[src/rtl/instr_pkg.sv]
// Shared instruction-set definitions: opcode map, encoded field positions and
// the operand-packing format of each opcode. Also used by the CPU control unit.
package instr_pkg;

  localparam int INSTR_W = 32;
  localparam int FIELD_W = 8;
  localparam int OPC_LSB = 24;
  localparam int F2_LSB  = 16;
  localparam int F1_LSB  = 8;
  localparam int F0_LSB  = 0;

  localparam logic [7:0] OP_LOADI = 8'h00;
  localparam logic [7:0] OP_MOV   = 8'h01;
  localparam logic [7:0] OP_ADD   = 8'h02;
  localparam logic [7:0] OP_SUB   = 8'h03;
  localparam logic [7:0] OP_AND   = 8'h04;
  localparam logic [7:0] OP_OR    = 8'h05;
  localparam logic [7:0] OP_J     = 8'h06;
  localparam logic [7:0] OP_BEQ   = 8'h07;
  localparam logic [7:0] OP_BNE   = 8'h08;
  localparam logic [7:0] OP_SRL   = 8'h09;
  localparam logic [7:0] OP_SLL   = 8'h0A;
  localparam logic [7:0] OP_ROR   = 8'h0B;
  localparam logic [7:0] OP_SRA   = 8'h0C;
  localparam logic [7:0] OP_MUL   = 8'h0D;
  // First opcode value that is not part of the instruction set.
  localparam logic [7:0] OP_ILLEGAL_MIN = 8'h0E;

  typedef struct packed {
    logic [7:0] opcode;
    logic [2:0] rd;
    logic [2:0] rt;
    logic [2:0] rs;
    logic [7:0] imm;
  } op_req_t;

  typedef enum logic [2:0] {
    FMT_RRR, FMT_MOV, FMT_LDI, FMT_SHI, FMT_BR, FMT_J, FMT_BAD
  } fmt_e;

  function automatic logic op_legal(input logic [7:0] op);
    return op < OP_ILLEGAL_MIN;
  endfunction

  function automatic fmt_e op_format(input logic [7:0] op);
    fmt_e f;
    case (op)
      OP_ADD, OP_SUB, OP_AND, OP_OR, OP_MUL: f = FMT_RRR;
      OP_MOV:                                f = FMT_MOV;
      OP_LOADI:                              f = FMT_LDI;
      OP_SRL, OP_SLL, OP_ROR, OP_SRA:        f = FMT_SHI;
      OP_BEQ, OP_BNE:                        f = FMT_BR;
      OP_J:                                  f = FMT_J;
      default:                               f = FMT_BAD;
    endcase
    return f;
  endfunction

endpackage

[src/rtl/instr_encoder_if.sv]
// Producer/consumer bus of the instruction encoder.
interface instr_encoder_if #(parameter int DEPTH = 4);
  localparam int CW = $clog2(DEPTH) + 1;

  logic          in_valid;
  logic          in_ready;
  logic [7:0]    in_opcode;
  logic [2:0]    in_rd;
  logic [2:0]    in_rt;
  logic [2:0]    in_rs;
  logic [7:0]    in_imm;
  logic          out_valid;
  logic          out_ready;
  logic [31:0]   out_instruction;
  logic          illegal;
  logic [7:0]    illegal_count;
  logic [CW-1:0] count;

  modport slave (
    input  in_valid, in_opcode, in_rd, in_rt, in_rs, in_imm, out_ready,
    output in_ready, out_valid, out_instruction, illegal, illegal_count, count
  );

  modport master (
    output in_valid, in_opcode, in_rd, in_rt, in_rs, in_imm, out_ready,
    input  in_ready, out_valid, out_instruction, illegal, illegal_count, count
  );
endinterface

[src/rtl/instr_fifo.sv]
// Synchronous FIFO of encoded words; head reads as zero while empty.
module instr_fifo #(
  parameter int DEPTH = 4,
  parameter int W     = 32,
  localparam int AW   = $clog2(DEPTH),
  localparam int CW   = AW + 1
) (
  input  logic          i_clk,
  input  logic          i_reset,
  input  logic          i_push,
  input  logic          i_pop,
  input  logic [W-1:0]  i_data,
  output logic [W-1:0]  o_data,
  output logic [CW-1:0] o_count
);
  localparam logic [CW-1:0] FULL_C = CW'(DEPTH);

  logic [W-1:0]  r_mem [DEPTH];
  logic [AW-1:0] r_wptr, r_rptr;
  logic [CW-1:0] r_count;
  logic          w_push, w_pop;

  assign w_push  = i_push & (r_count != FULL_C);
  assign w_pop   = i_pop & (r_count != '0);
  assign o_count = r_count;
  assign o_data  = (r_count == '0) ? '0 : r_mem[r_rptr];

  // Power-of-two depth: pointers wrap naturally.
  always_ff @(posedge i_clk) begin
    if (i_reset) begin
      r_wptr  <= '0;
      r_rptr  <= '0;
      r_count <= '0;
    end else begin
      if (w_push) r_wptr <= r_wptr + AW'(1);
      if (w_pop)  r_rptr <= r_rptr + AW'(1);
      case ({w_push, w_pop})
        2'b10:   r_count <= r_count + CW'(1);
        2'b01:   r_count <= r_count - CW'(1);
        default: r_count <= r_count;
      endcase
    end
  end

  always_ff @(posedge i_clk) begin
    if (w_push) r_mem[r_wptr] <= i_data;
  end
endmodule

[src/rtl/instr_encoder.sv]
// Packs decoded operations into 32-bit instruction words and queues them;
// unknown opcodes are handshaken, dropped, flagged and counted.
module instr_encoder
  import instr_pkg::*;
#(
  parameter int DEPTH = 4
) (
  input  logic           i_clk,
  input  logic           i_reset,
  instr_encoder_if.slave io_bus
);
  localparam int CW = $clog2(DEPTH) + 1;
  localparam logic [CW-1:0] FULL_C = CW'(DEPTH);

  op_req_t          w_req;
  fmt_e             w_fmt;
  logic [7:0]       w_rd8, w_rt8, w_rs8;
  logic [7:0]       w_f2, w_f1, w_f0;
  logic [31:0]      w_word;
  logic             w_legal, w_in_ready, w_accept, w_pop;
  logic [CW-1:0]    w_count;
  logic [INSTR_W-1:0] w_head;
  logic             r_illegal;
  logic [7:0]       r_illegal_cnt;

  assign w_req = '{opcode: io_bus.in_opcode, rd: io_bus.in_rd, rt: io_bus.in_rt,
                   rs: io_bus.in_rs, imm: io_bus.in_imm};
  assign w_fmt   = op_format(w_req.opcode);
  assign w_legal = op_legal(w_req.opcode);
  assign w_rd8   = {5'b0, w_req.rd};
  assign w_rt8   = {5'b0, w_req.rt};
  assign w_rs8   = {5'b0, w_req.rs};

  always_comb begin
    w_f2 = '0;
    w_f1 = '0;
    w_f0 = '0;
    case (w_fmt)
      FMT_RRR: begin w_f2 = w_rd8;       w_f1 = w_rt8; w_f0 = w_rs8;       end
      FMT_MOV: begin w_f2 = w_rd8;                     w_f0 = w_rs8;       end
      FMT_LDI: begin w_f2 = w_rd8;                     w_f0 = w_req.imm;   end
      FMT_SHI: begin w_f2 = w_rd8;       w_f1 = w_rt8; w_f0 = w_req.imm;   end
      FMT_BR:  begin w_f2 = w_req.imm;   w_f1 = w_rt8; w_f0 = w_rs8;       end
      FMT_J:   begin w_f2 = w_req.imm;                                     end
      default: ;
    endcase
    w_word = '0;
    w_word[OPC_LSB +: FIELD_W] = w_req.opcode;
    w_word[F2_LSB  +: FIELD_W] = w_f2;
    w_word[F1_LSB  +: FIELD_W] = w_f1;
    w_word[F0_LSB  +: FIELD_W] = w_f0;
  end

  // Ready depends only on registered occupancy, never on the valid/ready inputs.
  assign w_in_ready = (w_count < FULL_C);
  assign w_accept   = io_bus.in_valid & w_in_ready;
  assign w_pop      = io_bus.out_ready & (w_count != '0);

  instr_fifo #(.DEPTH(DEPTH), .W(INSTR_W)) u_fifo (
    .i_clk   (i_clk),
    .i_reset (i_reset),
    .i_push  (w_accept & w_legal),
    .i_pop   (w_pop),
    .i_data  (w_word),
    .o_data  (w_head),
    .o_count (w_count)
  );

  always_ff @(posedge i_clk) begin
    if (i_reset) begin
      r_illegal     <= 1'b0;
      r_illegal_cnt <= '0;
    end else begin
      r_illegal <= w_accept & ~w_legal;
      if (w_accept & ~w_legal & (r_illegal_cnt != 8'hFF))
        r_illegal_cnt <= r_illegal_cnt + 8'd1;
    end
  end

  assign io_bus.in_ready        = w_in_ready;
  assign io_bus.out_valid       = (w_count != '0);
  assign io_bus.out_instruction = w_head;
  assign io_bus.illegal         = r_illegal;
  assign io_bus.illegal_count   = r_illegal_cnt;
  assign io_bus.count           = w_count;
endmodule
[src/flat_wrapper.sv]
// flat-port wrapper written by rule: the top's interface ports become plain ports
module instr_encoder_flat import instr_pkg::*;
#(
  parameter int DEPTH = 4
)
  (i_clk, i_reset, io_bus_in_valid, io_bus_in_opcode, io_bus_in_rd, io_bus_in_rt, io_bus_in_rs, io_bus_in_imm, io_bus_out_ready, io_bus_in_ready, io_bus_out_valid, io_bus_out_instruction, io_bus_illegal, io_bus_illegal_count, io_bus_count);
  instr_encoder_if #(.DEPTH(DEPTH)) io_bus_i ();
  input  logic i_clk;
  input  logic i_reset;
  input wire logic [$bits(io_bus_i.in_valid)-1:0] io_bus_in_valid;
  input wire logic [$bits(io_bus_i.in_opcode)-1:0] io_bus_in_opcode;
  input wire logic [$bits(io_bus_i.in_rd)-1:0] io_bus_in_rd;
  input wire logic [$bits(io_bus_i.in_rt)-1:0] io_bus_in_rt;
  input wire logic [$bits(io_bus_i.in_rs)-1:0] io_bus_in_rs;
  input wire logic [$bits(io_bus_i.in_imm)-1:0] io_bus_in_imm;
  input wire logic [$bits(io_bus_i.out_ready)-1:0] io_bus_out_ready;
  output wire logic [$bits(io_bus_i.in_ready)-1:0] io_bus_in_ready;
  output wire logic [$bits(io_bus_i.out_valid)-1:0] io_bus_out_valid;
  output wire logic [$bits(io_bus_i.out_instruction)-1:0] io_bus_out_instruction;
  output wire logic [$bits(io_bus_i.illegal)-1:0] io_bus_illegal;
  output wire logic [$bits(io_bus_i.illegal_count)-1:0] io_bus_illegal_count;
  output wire logic [$bits(io_bus_i.count)-1:0] io_bus_count;
  assign io_bus_i.in_valid = io_bus_in_valid;
  assign io_bus_i.in_opcode = io_bus_in_opcode;
  assign io_bus_i.in_rd = io_bus_in_rd;
  assign io_bus_i.in_rt = io_bus_in_rt;
  assign io_bus_i.in_rs = io_bus_in_rs;
  assign io_bus_i.in_imm = io_bus_in_imm;
  assign io_bus_i.out_ready = io_bus_out_ready;
  assign io_bus_in_ready = io_bus_i.in_ready;
  assign io_bus_out_valid = io_bus_i.out_valid;
  assign io_bus_out_instruction = io_bus_i.out_instruction;
  assign io_bus_illegal = io_bus_i.illegal;
  assign io_bus_illegal_count = io_bus_i.illegal_count;
  assign io_bus_count = io_bus_i.count;
  instr_encoder #(.DEPTH(DEPTH)) u_core (.i_clk(i_clk), .i_reset(i_reset), .io_bus(io_bus_i));
endmodule
[config.mk]
export PLATFORM = ihp-sg13g2
export DESIGN_NAME = instr_encoder_flat
export DESIGN_NICKNAME = d
export VERILOG_FILES = /design/src/rtl/instr_pkg.sv /design/src/rtl/instr_encoder_if.sv /design/src/rtl/instr_fifo.sv /design/src/rtl/instr_encoder.sv /design/src/flat_wrapper.sv
export SDC_FILE = /design/constraint.sdc
export NUM_CORES = 1
export LEC_CHECK = 0
export BUFFER_PORTS_ARGS = -buffer_cell sg13g2_buf_2
export CAP_MARGIN = 20
export CORE_MARGIN = 30
export CORE_UTILIZATION = 25
export CTS_CLUSTER_SIZE = 8
export DETAILED_ROUTE_END_ITERATION = 8
export REMOVE_ABC_BUFFERS = 1
export SLEW_MARGIN = 10
export SYNTH_ARGS = -nofsm -noshare
export SYNTH_HDL_FRONTEND = slang
export SYNTH_HIERARCHICAL = 1
export SYNTH_SLANG_ARGS = --single-unit
[constraint.sdc]
create_clock -name i_clk -period 3.3 [get_ports i_clk]
set_input_delay 0.825 -clock i_clk [delete_from_list [all_inputs] [get_ports i_clk]]
set_output_delay 0.825 -clock i_clk [all_outputs]
set_load 0.02 [all_outputs]
==> results of run 1 <==
## synth_stat cells
cell	number
nand4_1	2
buf_16	8
nand3b_1	3
mux4_1	32
mux2_1	129
nand2_2	1
nor2b_2	1
or3_1	2
and3_1	3
a22oi_1	5
mux2_2	2
tiehi	2
buf_1	10
buf_2	3
xor2_1	2
a21oi_2	4
a21oi_1	8
tielo	1
buf_4	4
nor4_1	1
nor2_1	15
nand2b_1	4
nand2_1	9
buf_8	11
nor3_1	5
nor2_2	1
dfrbpq_1	146
nor4_2	1
o21ai_1	11
inv_1	12
nor2b_1	42
and4_2	1
and2_1	20
a221oi_1	1
xnor2_1	4
nand3_1	5
and4_1	2
## cells by family after synthesis
family	count (synthesis)
xor+xnor	6
flops	146
other cells	3
mux	163
compound gates	29
buf+inv	48
simple gates	118
## where the power goes
part	internal (mW)	total (mW)	switching, mW
sequential	2.46	2.48	0.0166
clock	1.45	2.09	0.636
combinational	0.0882	0.154	0.0658
## area by class of cell
type	instances	share of cell area
Clock inverter	14	0.00474
Sequential cell	146	0.445
Inverter	12	0.00406
Clock buffer	49	0.0936
Timing Repair Buffer	115	0.0611
Multi-Input combinational cell	316	0.316
Tie cell	166	0.0750
## worst min path at each step
stage	endpoint
floorplan	u_core/u_fifo/r_mem[2][0]
global placement	u_core/io_bus.illegal_count[4]
detailed placement	u_core/u_fifo/r_mem[1][20]
CTS	u_core/u_fifo/r_mem[2][21]
global route	u_core/u_fifo/r_mem[3][26]
finish	u_core/u_fifo/r_mem[0][13]
## metal layers
layer,share of wire,global-route usage,wire length [um]
Metal2,0.56,0.0992,14100
Metal3,0.44,0.0656,11100
Metal4,0.0052,0,133
Metal5,0,0,0
## state kept, by name (all words and copies together), names as in the netlist, named ones only
signal,cells
u_core/u_fifo/o_count,3
u_core/u_fifo/r_mem,128
u_core/io_bus.illegal,1
u_core/u_fifo/r_rptr,2
u_core/io_bus.illegal_count,8
u_core/u_fifo/r_wptr,2
## layout by cell type (no fill, tap or decap), types with 2 or more instances in the layout
cell      instances
a21oi_1           8
a21oi_2           4
a22oi_1           5
and2_1           20
and3_1            3
and4_1            2
buf_1            37
buf_16           16
buf_2            77
buf_8            33
dfrbpq_1        146
inv_1            26
mux2_1          129
mux2_2            2
mux4_1           32
nand2_1           9
nand2b_1          4
nand3_1           5
nand3b_1          3
nand4_1           2
nor2_1           15
nor2b_1          42
nor3_1            5
o21ai_1          11
or3_1             2
tiehi           146
tielo            20
xnor2_1           4
xor2_1            2
## metrics by stage
| step | std cells | hold slack [ns] | setup WS, ns | power (mW) | cell area, sq um |
|---|---|---|---|---|---|
| final | 818 | 0.314 | 0.735 | 4.72 | 16100 |
| after global routing | 818 | 0.323 | 0.521 | 4.85 | 16100 |
| after CTS | 818 | 0.318 | 0.635 | 4.74 | 16100 |
| after detailed placement | 755 | 0.311 | 0.656 | 2.65 | 14500 |
| after global placement | 755 | 0.303 | 0.734 | 2.65 | 14500 |
| after floorplan | 640 | 0.299 | 0.223 | 2.60 | 13500 |
==> results.md, run 1 <==
* Compound-cell area share of the yosys netlist at 0.0228
* Die Area at 0.0835 sq mm
* CTS tree: built
* Netlist cell types at 37
* Fin crit period at 2.56 ns
* Worst R2R Path Depth at 8
* Seq/Total Area, Yosys at 0.546
* Power Density at 294 mW/mm^2
* Kind of cell adding the most delay to the critical path: buffers and inverters
* IO Count at 75
* WP buf/inv at 3
* Area Overhead vs Synth at 22.6%
* Total grt overflow at 0
* Die height at 289 um
* RR Startpoint: u_core/u_fifo/o_count[2]
* Critical path fanouts, max at 8
* XOR/XNOR Fraction of Synth Area at 0.00665
* Req. time, crit path at 2.47 ns
* Buffer count from post-CTS setup fixing at 0
* Area of the multi-input gates at 0.00509 sq mm
* Largest family of logic cells by synthesized area: multiplexers
* GP Congestion at 0.500
* Synth area leaders: dfrbpq_1, mux2_1, mux4_1, nor2b_1, buf_16
* Post-route ant nets at 0
* Antenna cells at 0
* Peak VDD IR at 6230 uV
* Cts bufs inserted at 49
* Final period util at 0.777
* Setup tns final at 0 ns
* Max-slew violation count at 0
* Max Freq at 0.390 GHz
* Max_slew headroom at 0.773
* Status: finished, violations left
* HPWL after DPL at 19.4 mm
* Post-cts resize count at 0
* Core footprint at 0.0518 sq mm
* Pins over their fanout limit at 1
* Cell count after synthesis at 513
* Leak Pwr at 2330 nW
* Sequential cell area at 0.00715 sq mm
* Rows at 60
* Layout Utilization at 0.310
* CP startpoint: u_core/u_fifo/o_count[2]
* Initial Utilization at 0.253
* Syn avg cell area at 25.5 sq um
* Die extent in x at 289 um
* Mapped cell area at 0.0131 sq mm
* Pin count of the biggest net entering global routing at 17
* Total Wirelength at 25.4 mm
* Synth Warn # at 5
* Final setup vio count at 0
* H-tree depth reported by CTS at 5
* Drt first pass iters at 6
* Register-to-register setup slack at 1.62 ns
* Wire per inst at 31.0 um
* Cell chain of the critical path: nor3_1 -> buf_4 -> buf_1 -> nor2b_1 -> buf_2
* Final-layout fill cell count at 3333
* Arrival time worst endpoint at 1.74 ns
* Post-synthesis simple-gate area fraction at 0.0839
* Clock slew at reported path FFs at 0.03 ns
* Worst hold path class: register to register
* Hold-fix buffers at CTS at 0
* Startpoint types: register
* Worst slew pin tran at 0.570 ns
* Port Buffer Count at 74
* Via count at 4401
* CP peak stage delay at 0.49 ns
* Final nets at 835
* Number of global-route vias before repair at 4910
* Global-route wire length before repair at 37.6 mm
* Type of destination of the critical path: output pin
* Post-synthesis mux area share at 0.275
* Clock sinks at 146
* GRT Total Usage at 0.0403
* Final Skew at 0.0102 ns
* RSZ-0062 raised after global routing: no
* Worst-Skew Late Latency at 0.38 ns
* Final Hold Fails at 0
* WHS Path Cells at 1
* # DRC at 0
* Crit path depth at 5
* Failing checks: fanout limit
* Area share of the largest cell type after synthesis at 0.546
* #FFs+latches synth at 146
* Maxcap violations at 0
* CP Class: register to output pin
* Worst flop-to-flop path endpoint: u_core/u_fifo/r_mem[3][20]
* Vias per cell at 5.38
* Share of cells above drive strength 1 at 0.169
* CTS Root Buffer Type: buf_8
* Tapcells at 0
* Initial antenna violation count at 0
* Clock Path Buffers at 3
* HP Start: u_core/u_fifo/r_mem[0][13]
* Crit path capture: io_bus_out_instruction[14]
* Iter 0 DRT Violations at 160
* Yosys top cell by area: dfrbpq_1
* Slowest cell on crit path: nor3_1
No activity file was read; power rests on OpenSTA's default activity.
==> run 2: changes to the inputs <==
==> constraint.sdc (replaced) <==
create_clock -name i_clk -period 2.3 [get_ports i_clk]
set_input_delay 0.575 -clock i_clk [delete_from_list [all_inputs] [get_ports i_clk]]
set_output_delay 0.575 -clock i_clk [all_outputs]
set_load 0.02 [all_outputs]
==> results.md, run 2 (synthesized netlist as in run 1, its figures left out) <==
* Status: finished, violations left
* Failing checks: fanout limit
* Crit path depth at 4
* CTS tree: built
* Wire per inst at 30.2 um
* Most flops, register: u_core/u_fifo/r_mem
* Die Area at 0.0835 sq mm
* Critical path fanouts, max at 7
* Final period util at 0.919
* Port Buffer Count at 74
* Max Freq at 0.473 GHz
* Post-route ant nets at 0
* Initial Utilization at 0.253
* Initial antenna violation count at 0
* Clock sinks at 146
* Max-slew violation count at 0
* Maxcap violations at 0
* Int Power at 5.74 mW
* Area Overhead vs Synth at 23.2%
* Share of cells above drive strength 1 at 0.179
* Clock share of power at 0.442
* Via count at 4416
* Pins over their fanout limit at 1
* Kind of cell adding the most delay to the critical path: buffers and inverters
* Final nets at 844
* Sequential power share at 0.526
* Worst-Skew Late Latency at 0.37 ns
* Die height at 289 um
* Clock slew at reported path FFs at 0.02 ns
* WP buf/inv at 2
* Sw Share at 0.151
* Most frequent cells in the layout: dfrbpq_1, tiehi, mux2_1
* IO Count at 75
* HPWL after DPL at 19.3 mm
* CP Class: register to output pin
* Arrival time worst endpoint at 1.54 ns
* Startpoint types: register
* Clock Path Buffers at 3
* Vias per cell at 5.34
* GRT Total Usage at 0.0401
* Leak Pwr at 2320 nW
* Global-route wire length before repair at 37.3 mm
* Worst R2R Path Depth at 8
* Cell chain of the critical path: buf_1 -> mux4_1 -> nor2b_1 -> buf_2
* Req. time, crit path at 1.73 ns
* Worst slew pin tran at 0.311 ns
* Tapcells at 0
* Placed Cells at 764
* Power Density at 419 mW/mm^2
* Total power at 6.76 mW
* Non-Filler Instances at 827
* Iter 0 DRT Violations at 129
* Total grt overflow at 0
* H-tree depth reported by CTS at 5
* Antenna cells at 0
* Core footprint at 0.0518 sq mm
* # DRC at 0
* Number of global-route vias before repair at 4938
* Worst hold path class: register to register
* Hold-fix buffers at CTS at 0
* Peak VDD IR at 7740 uV
* Drt first pass iters at 4
* Max_slew headroom at 0.876
* Final Hold Fails at 0
* Slowest cell on crit path: mux4_1
* Buffer count from post-CTS setup fixing at 0
* Total Wirelength at 25.0 mm
* Die extent in x at 289 um
* WHS Path Cells at 1
* Post-cts resize count at 0
* CP peak stage delay at 0.34 ns
* P_sw at 1.02 mW
* Rows at 60
* Pin count of the biggest net entering global routing at 17
* Final Skew at 0.00558 ns
* Fin crit period at 2.11 ns
* CTS Root Buffer Type: buf_8
* Final setup vio count at 0
* Logic pwr share at 0.033
* Type of destination of the critical path: output pin
* Cts bufs inserted at 49
* GP Congestion at 0.499
* RSZ-0062 raised after global routing: no
* Max FFs per register at 128
-- run 2: cell types whose count changed in the layout (fill, tap and decap cells not counted), sizes merged --
cell	delta
buf	+9
-- run 2: routing by layer --
| layer | GRT usage | wire length (um) |
|---|---|---|
| Metal5 | 0 | 0 |
| Metal4 | 0 | 68 |
| Metal2 | 0.0975 | 13700 |
| Metal3 | 0.0662 | 11200 |
-- run 2: path summary, 6_finish.rpt --
| check | slack, ns | to | from |
|---|---|---|---|
| worst max-delay path | 0.19 | io_bus_out_instruction[13] | register |
| worst min-delay path | 0.31 | u_core/u_fifo/r_mem[1][13] | u_core/u_fifo/r_mem[1][13] |
| worst max register to register | 0.73 | u_core/u_fifo/r_mem[3][23] | u_core/u_fifo/o_count[2] |
| worst min register to register | 0.31 | u_core/u_fifo/r_mem[1][13] | u_core/u_fifo/r_mem[1][13] |
-- run 2: final cells by class --
cell class                      instances  area [sq um]
Fill cell                            3359         35700
Sequential cell                       146          7150
Multi-Input combinational cell        316          5090
Clock buffer                           49          1500
Tie cell                              166          1200
Timing Repair Buffer                  124          1060
Clock inverter                         14          76.2
Inverter                               12          65.3
-- run 2: worst reg2reg max path: stages, from the launching register on --
cell and delay, ns:
dfrbpq_1 0.23, inv_1 0.09, and4_1 0.25, inv_1 0.07, a21oi_2 0.11, and3_1 0.16
buf_2 0.16, buf_2 0.20, mux2_1 0.19
-- run 2: per-stage QoR --
step	TNS [ns]	hold WS (ns)	area, sq um	setup slack, ns	util
2_1_floorplan	-17.65	0.299	13500	-0.527	-
3_3_place_gp	0	0.305	14600	0.192	0.281
3_5_place_dp	0	0.311	14600	0.142	0.281
4_1_cts	0	0.318	16100	0.104	0.312
5_1_grt	0	0.322	16100	0.0329	0.312
6_report	0	0.314	16100	0.186	0.312
-- run 2: power by group through the flow --
stage	Combinational, mW	Sequential, mW	Clock, mW
6_report	0.221	3.55	2.99
5_1_grt	0.244	3.56	3.15
4_1_cts	0.220	3.56	3.03
3_5_place_dp	0.218	3.58	0
3_3_place_gp	0.217	3.58	0
2_1_floorplan	0.156	3.58	0
==> run 3: changes to the inputs <==
--- a/config.mk
+++ b/config.mk
@@ -5,12 +5,14 @@
 export SDC_FILE = /design/constraint.sdc
 export NUM_CORES = 1
 export LEC_CHECK = 0
+export ABC_AREA = 1
 export BUFFER_PORTS_ARGS = -buffer_cell sg13g2_buf_2
 export CAP_MARGIN = 20
 export CORE_MARGIN = 30
 export CORE_UTILIZATION = 25
 export CTS_CLUSTER_SIZE = 8
 export DETAILED_ROUTE_END_ITERATION = 8
+export MAX_ROUTING_LAYER = Metal4
 export REMOVE_ABC_BUFFERS = 1
 export SLEW_MARGIN = 10
 export SYNTH_ARGS = -nofsm -noshare
==> results.md, run 3 <==
* Status: finished, violations left
* Failing checks: fanout limit
* Post-route ant nets at 0
* P_sw at 1.29 mW
* Number of global-route vias before repair at 6593
* IO Count at 75
* Most common cell after layout, fill and taps aside: o21ai_1
* Global-route wire length before repair at 44.0 mm
* Cts bufs inserted at 49
* Critical path fanouts, max at 8
* Iter 0 DRT Violations at 233
* Area Overhead vs Synth at 23.8%
* Share of cells above drive strength 1 at 0.125
* Final Instance Area at 0.0169 sq mm
* Clock slew at reported path FFs at 0.03 ns
* Setup tns final at 0 ns
* Die extent in x at 293 um
* Final setup vio count at 0
* Die Area at 0.0860 sq mm
* Core footprint at 0.0537 sq mm
* Final Hold Fails at 0
* Final period util at 0.925
* Cell Area, Placed at 0.0153 sq mm
* Vias per cell at 5.22
* HPWL after DPL at 22.4 mm
* Startpoint types: register
* Layout Utilization at 0.314
* Arrival time worst endpoint at 1.55 ns
* Cell count after synthesis at 894
* Most flops, register: u_core/u_fifo/r_mem
* Antenna cells at 0
* Sw Share at 0.181
* Tapcells at 0
* Final-layout fill cell count at 3642
* Drt first pass iters at 4
* Yosys top cell by area: dfrbpq_1
* CTS Root Buffer Type: buf_8
* Max_slew headroom at 0.902
* Power Density at 423 mW/mm^2
* RSZ-0062 raised after global routing: no
* Worst slew pin tran at 0.246 ns
* Max Freq at 0.470 GHz
* Hold-fix buffers at CTS at 0
* Clock share of power at 0.422
* CTS tree: built
* Leak Pwr at 2360 nW
* Area share of the largest cell type after synthesis at 0.526
* Port Buffer Count at 74
* CP Class: register to output pin
* Type of destination of the critical path: output pin
* Synth Warn # at 5
* Initial antenna violation count at 0
* Worst hold path class: register to register
* Pins over their fanout limit at 1
* Final hold slack at 0.284 ns
* Logic pwr share at 0.070
* Clock Path Buffers at 3
* #FFs+latches synth at 146
* Syn avg cell area at 15.2 sq um
* Most frequent cells in the layout: o21ai_1, nand2_1, dfrbpq_1, tiehi, inv_1
* Cell with the most instances after synthesis: o21ai_1
* Max-slew violation count at 0
* H-tree depth reported by CTS at 5
* Final nets at 1238
* Rows at 61
* Total Wirelength at 28.7 mm
* Synth area leaders: dfrbpq_1, o21ai_1, nand2_1, a21oi_1, nand2b_1
* Via count at 6370
* GP Congestion at 0.624
* Primary FF master, synth: dfrbpq_1
* Wire per inst at 23.5 um
* Maxcap violations at 0
* Pin count of the biggest net entering global routing at 17
* Netlist cell types at 25
* Req. time, crit path at 1.73 ns
* Commonest cells in the netlist: o21ai_1, nand2_1, dfrbpq_1, inv_1, a21oi_1
* Mapped cell area at 0.0136 sq mm
* Worst-Skew Late Latency at 0.38 ns
* Sequential power share at 0.508
* Peak VDD IR at 5670 uV
* Die height at 293 um
* # DRC at 0
* Final Skew at 0.0175 ns
* Total grt overflow at 0
* Initial Utilization at 0.253
* Seq/Total Area, Yosys at 0.526
* GRT Total Usage at 0.0616
* Clock sinks at 146
* Fin crit period at 2.13 ns
* Max FFs per register at 128
* Int Power at 5.83 mW
-- run 3: cell types whose count changed after synthesis, sizes merged, moves of 34 or more --
cell | previous run | this run
nand2 | 10 | 171
inv | 12 | 103
mux2 | 131 | 0
o21ai | 11 | 168
a21oi | 12 | 73
nor2b | 43 | 9
nand3 | 5 | 43
nand2b | 4 | 66
-- run 3: worst max-delay path, cell delays in order, from the launching register on --
cell and delay [ns]:
dfrbpq_1 0.18, buf_1 0.21, buf_1 0.23, buf_1 0.18, nand2b_1 0.09, nand3_1 0.05
a21oi_1 0.10, buf_2 0.13
-- run 3: what timing repair did --
action                                  4_1_cts  5_1_grt
endpoints found under the setup margin        0        2
resized for setup                             0        1
setup buffers                                 0        0
-- run 3: layout make-up --
class	instances	area [sq um]	share of cell area
Multi-Input combinational cell	591	5060	0.300
Sequential cell	146	7150	0.424
Clock inverter	14	76.2	0.00452
Tie cell	151	1100	0.0650
Clock buffer	49	1500	0.0893
Inverter	103	570	0.0338
Timing Repair Buffer	167	1390	0.0826
-- run 3: cells by family (layout without fill, tap and decap cells) --
| kind of cell | count (synthesis) | in the layout | synth area share |
|---|---|---|---|
| xor+xnor | 2 | 2 | 0.00213 |
| other cells | 3 | 151 | 0.00160 |
| buf+inv | 154 | 333 | 0.101 |
| compound gates | 241 | 241 | 0.161 |
| flops | 146 | 146 | 0.526 |
| simple gates | 348 | 348 | 0.209 |
-- run 3: per-layer routing --
layer / wire length [um] / vias to the layer above / GRT usage
Metal4: 398 / 0 / 0
Metal2: 15500 / 2801 / 0.107
Metal5: 0 / - / -
Metal1: - / 3497 / -
Metal3: 12800 / 72 / 0.0743
-- run 3: path summary, 6_finish.rpt --
kind | from | end | slack (ns) | depth (start not counted)
worst max-delay path | register | io_bus_out_instruction[19] | 0.17 | 7
worst min-delay path | u_core/u_fifo/r_mem[0][13] | u_core/u_fifo/r_mem[0][13] | 0.28 | 2
worst max register to register | u_core/u_fifo/o_count[2] | u_core/u_fifo/r_mem[1][15] | 0.77 | 9
worst min register to register | u_core/u_fifo/r_mem[0][13] | u_core/u_fifo/r_mem[0][13] | 0.28 | 2
-- run 3: stage by stage --
| stage | instances | setup WS (ns) | power [mW] |
|---|---|---|---|
| final | 1221 | 0.172 | 7.12 |
| after global routing | 1221 | 0.0175 | 7.36 |
| after CTS | 1221 | 0.0673 | 7.16 |
| after detailed placement | 1158 | 0.157 | 4.14 |
| after global placement | 1158 | 0.234 | 4.13 |
| after floorplan | 991 | -0.672 | 3.93 |
-- run 3: power by group through the flow --
| stage | Combinational, mW | Clock, mW | Sequential, mW |
|---|---|---|---|
| final | 0.496 | 3.01 | 3.62 |
| after global routing | 0.569 | 3.17 | 3.62 |
| after CTS | 0.500 | 3.04 | 3.62 |
| after detailed placement | 0.497 | 0 | 3.65 |
| after global placement | 0.487 | 0 | 3.65 |
| after floorplan | 0.289 | 0 | 3.64 |
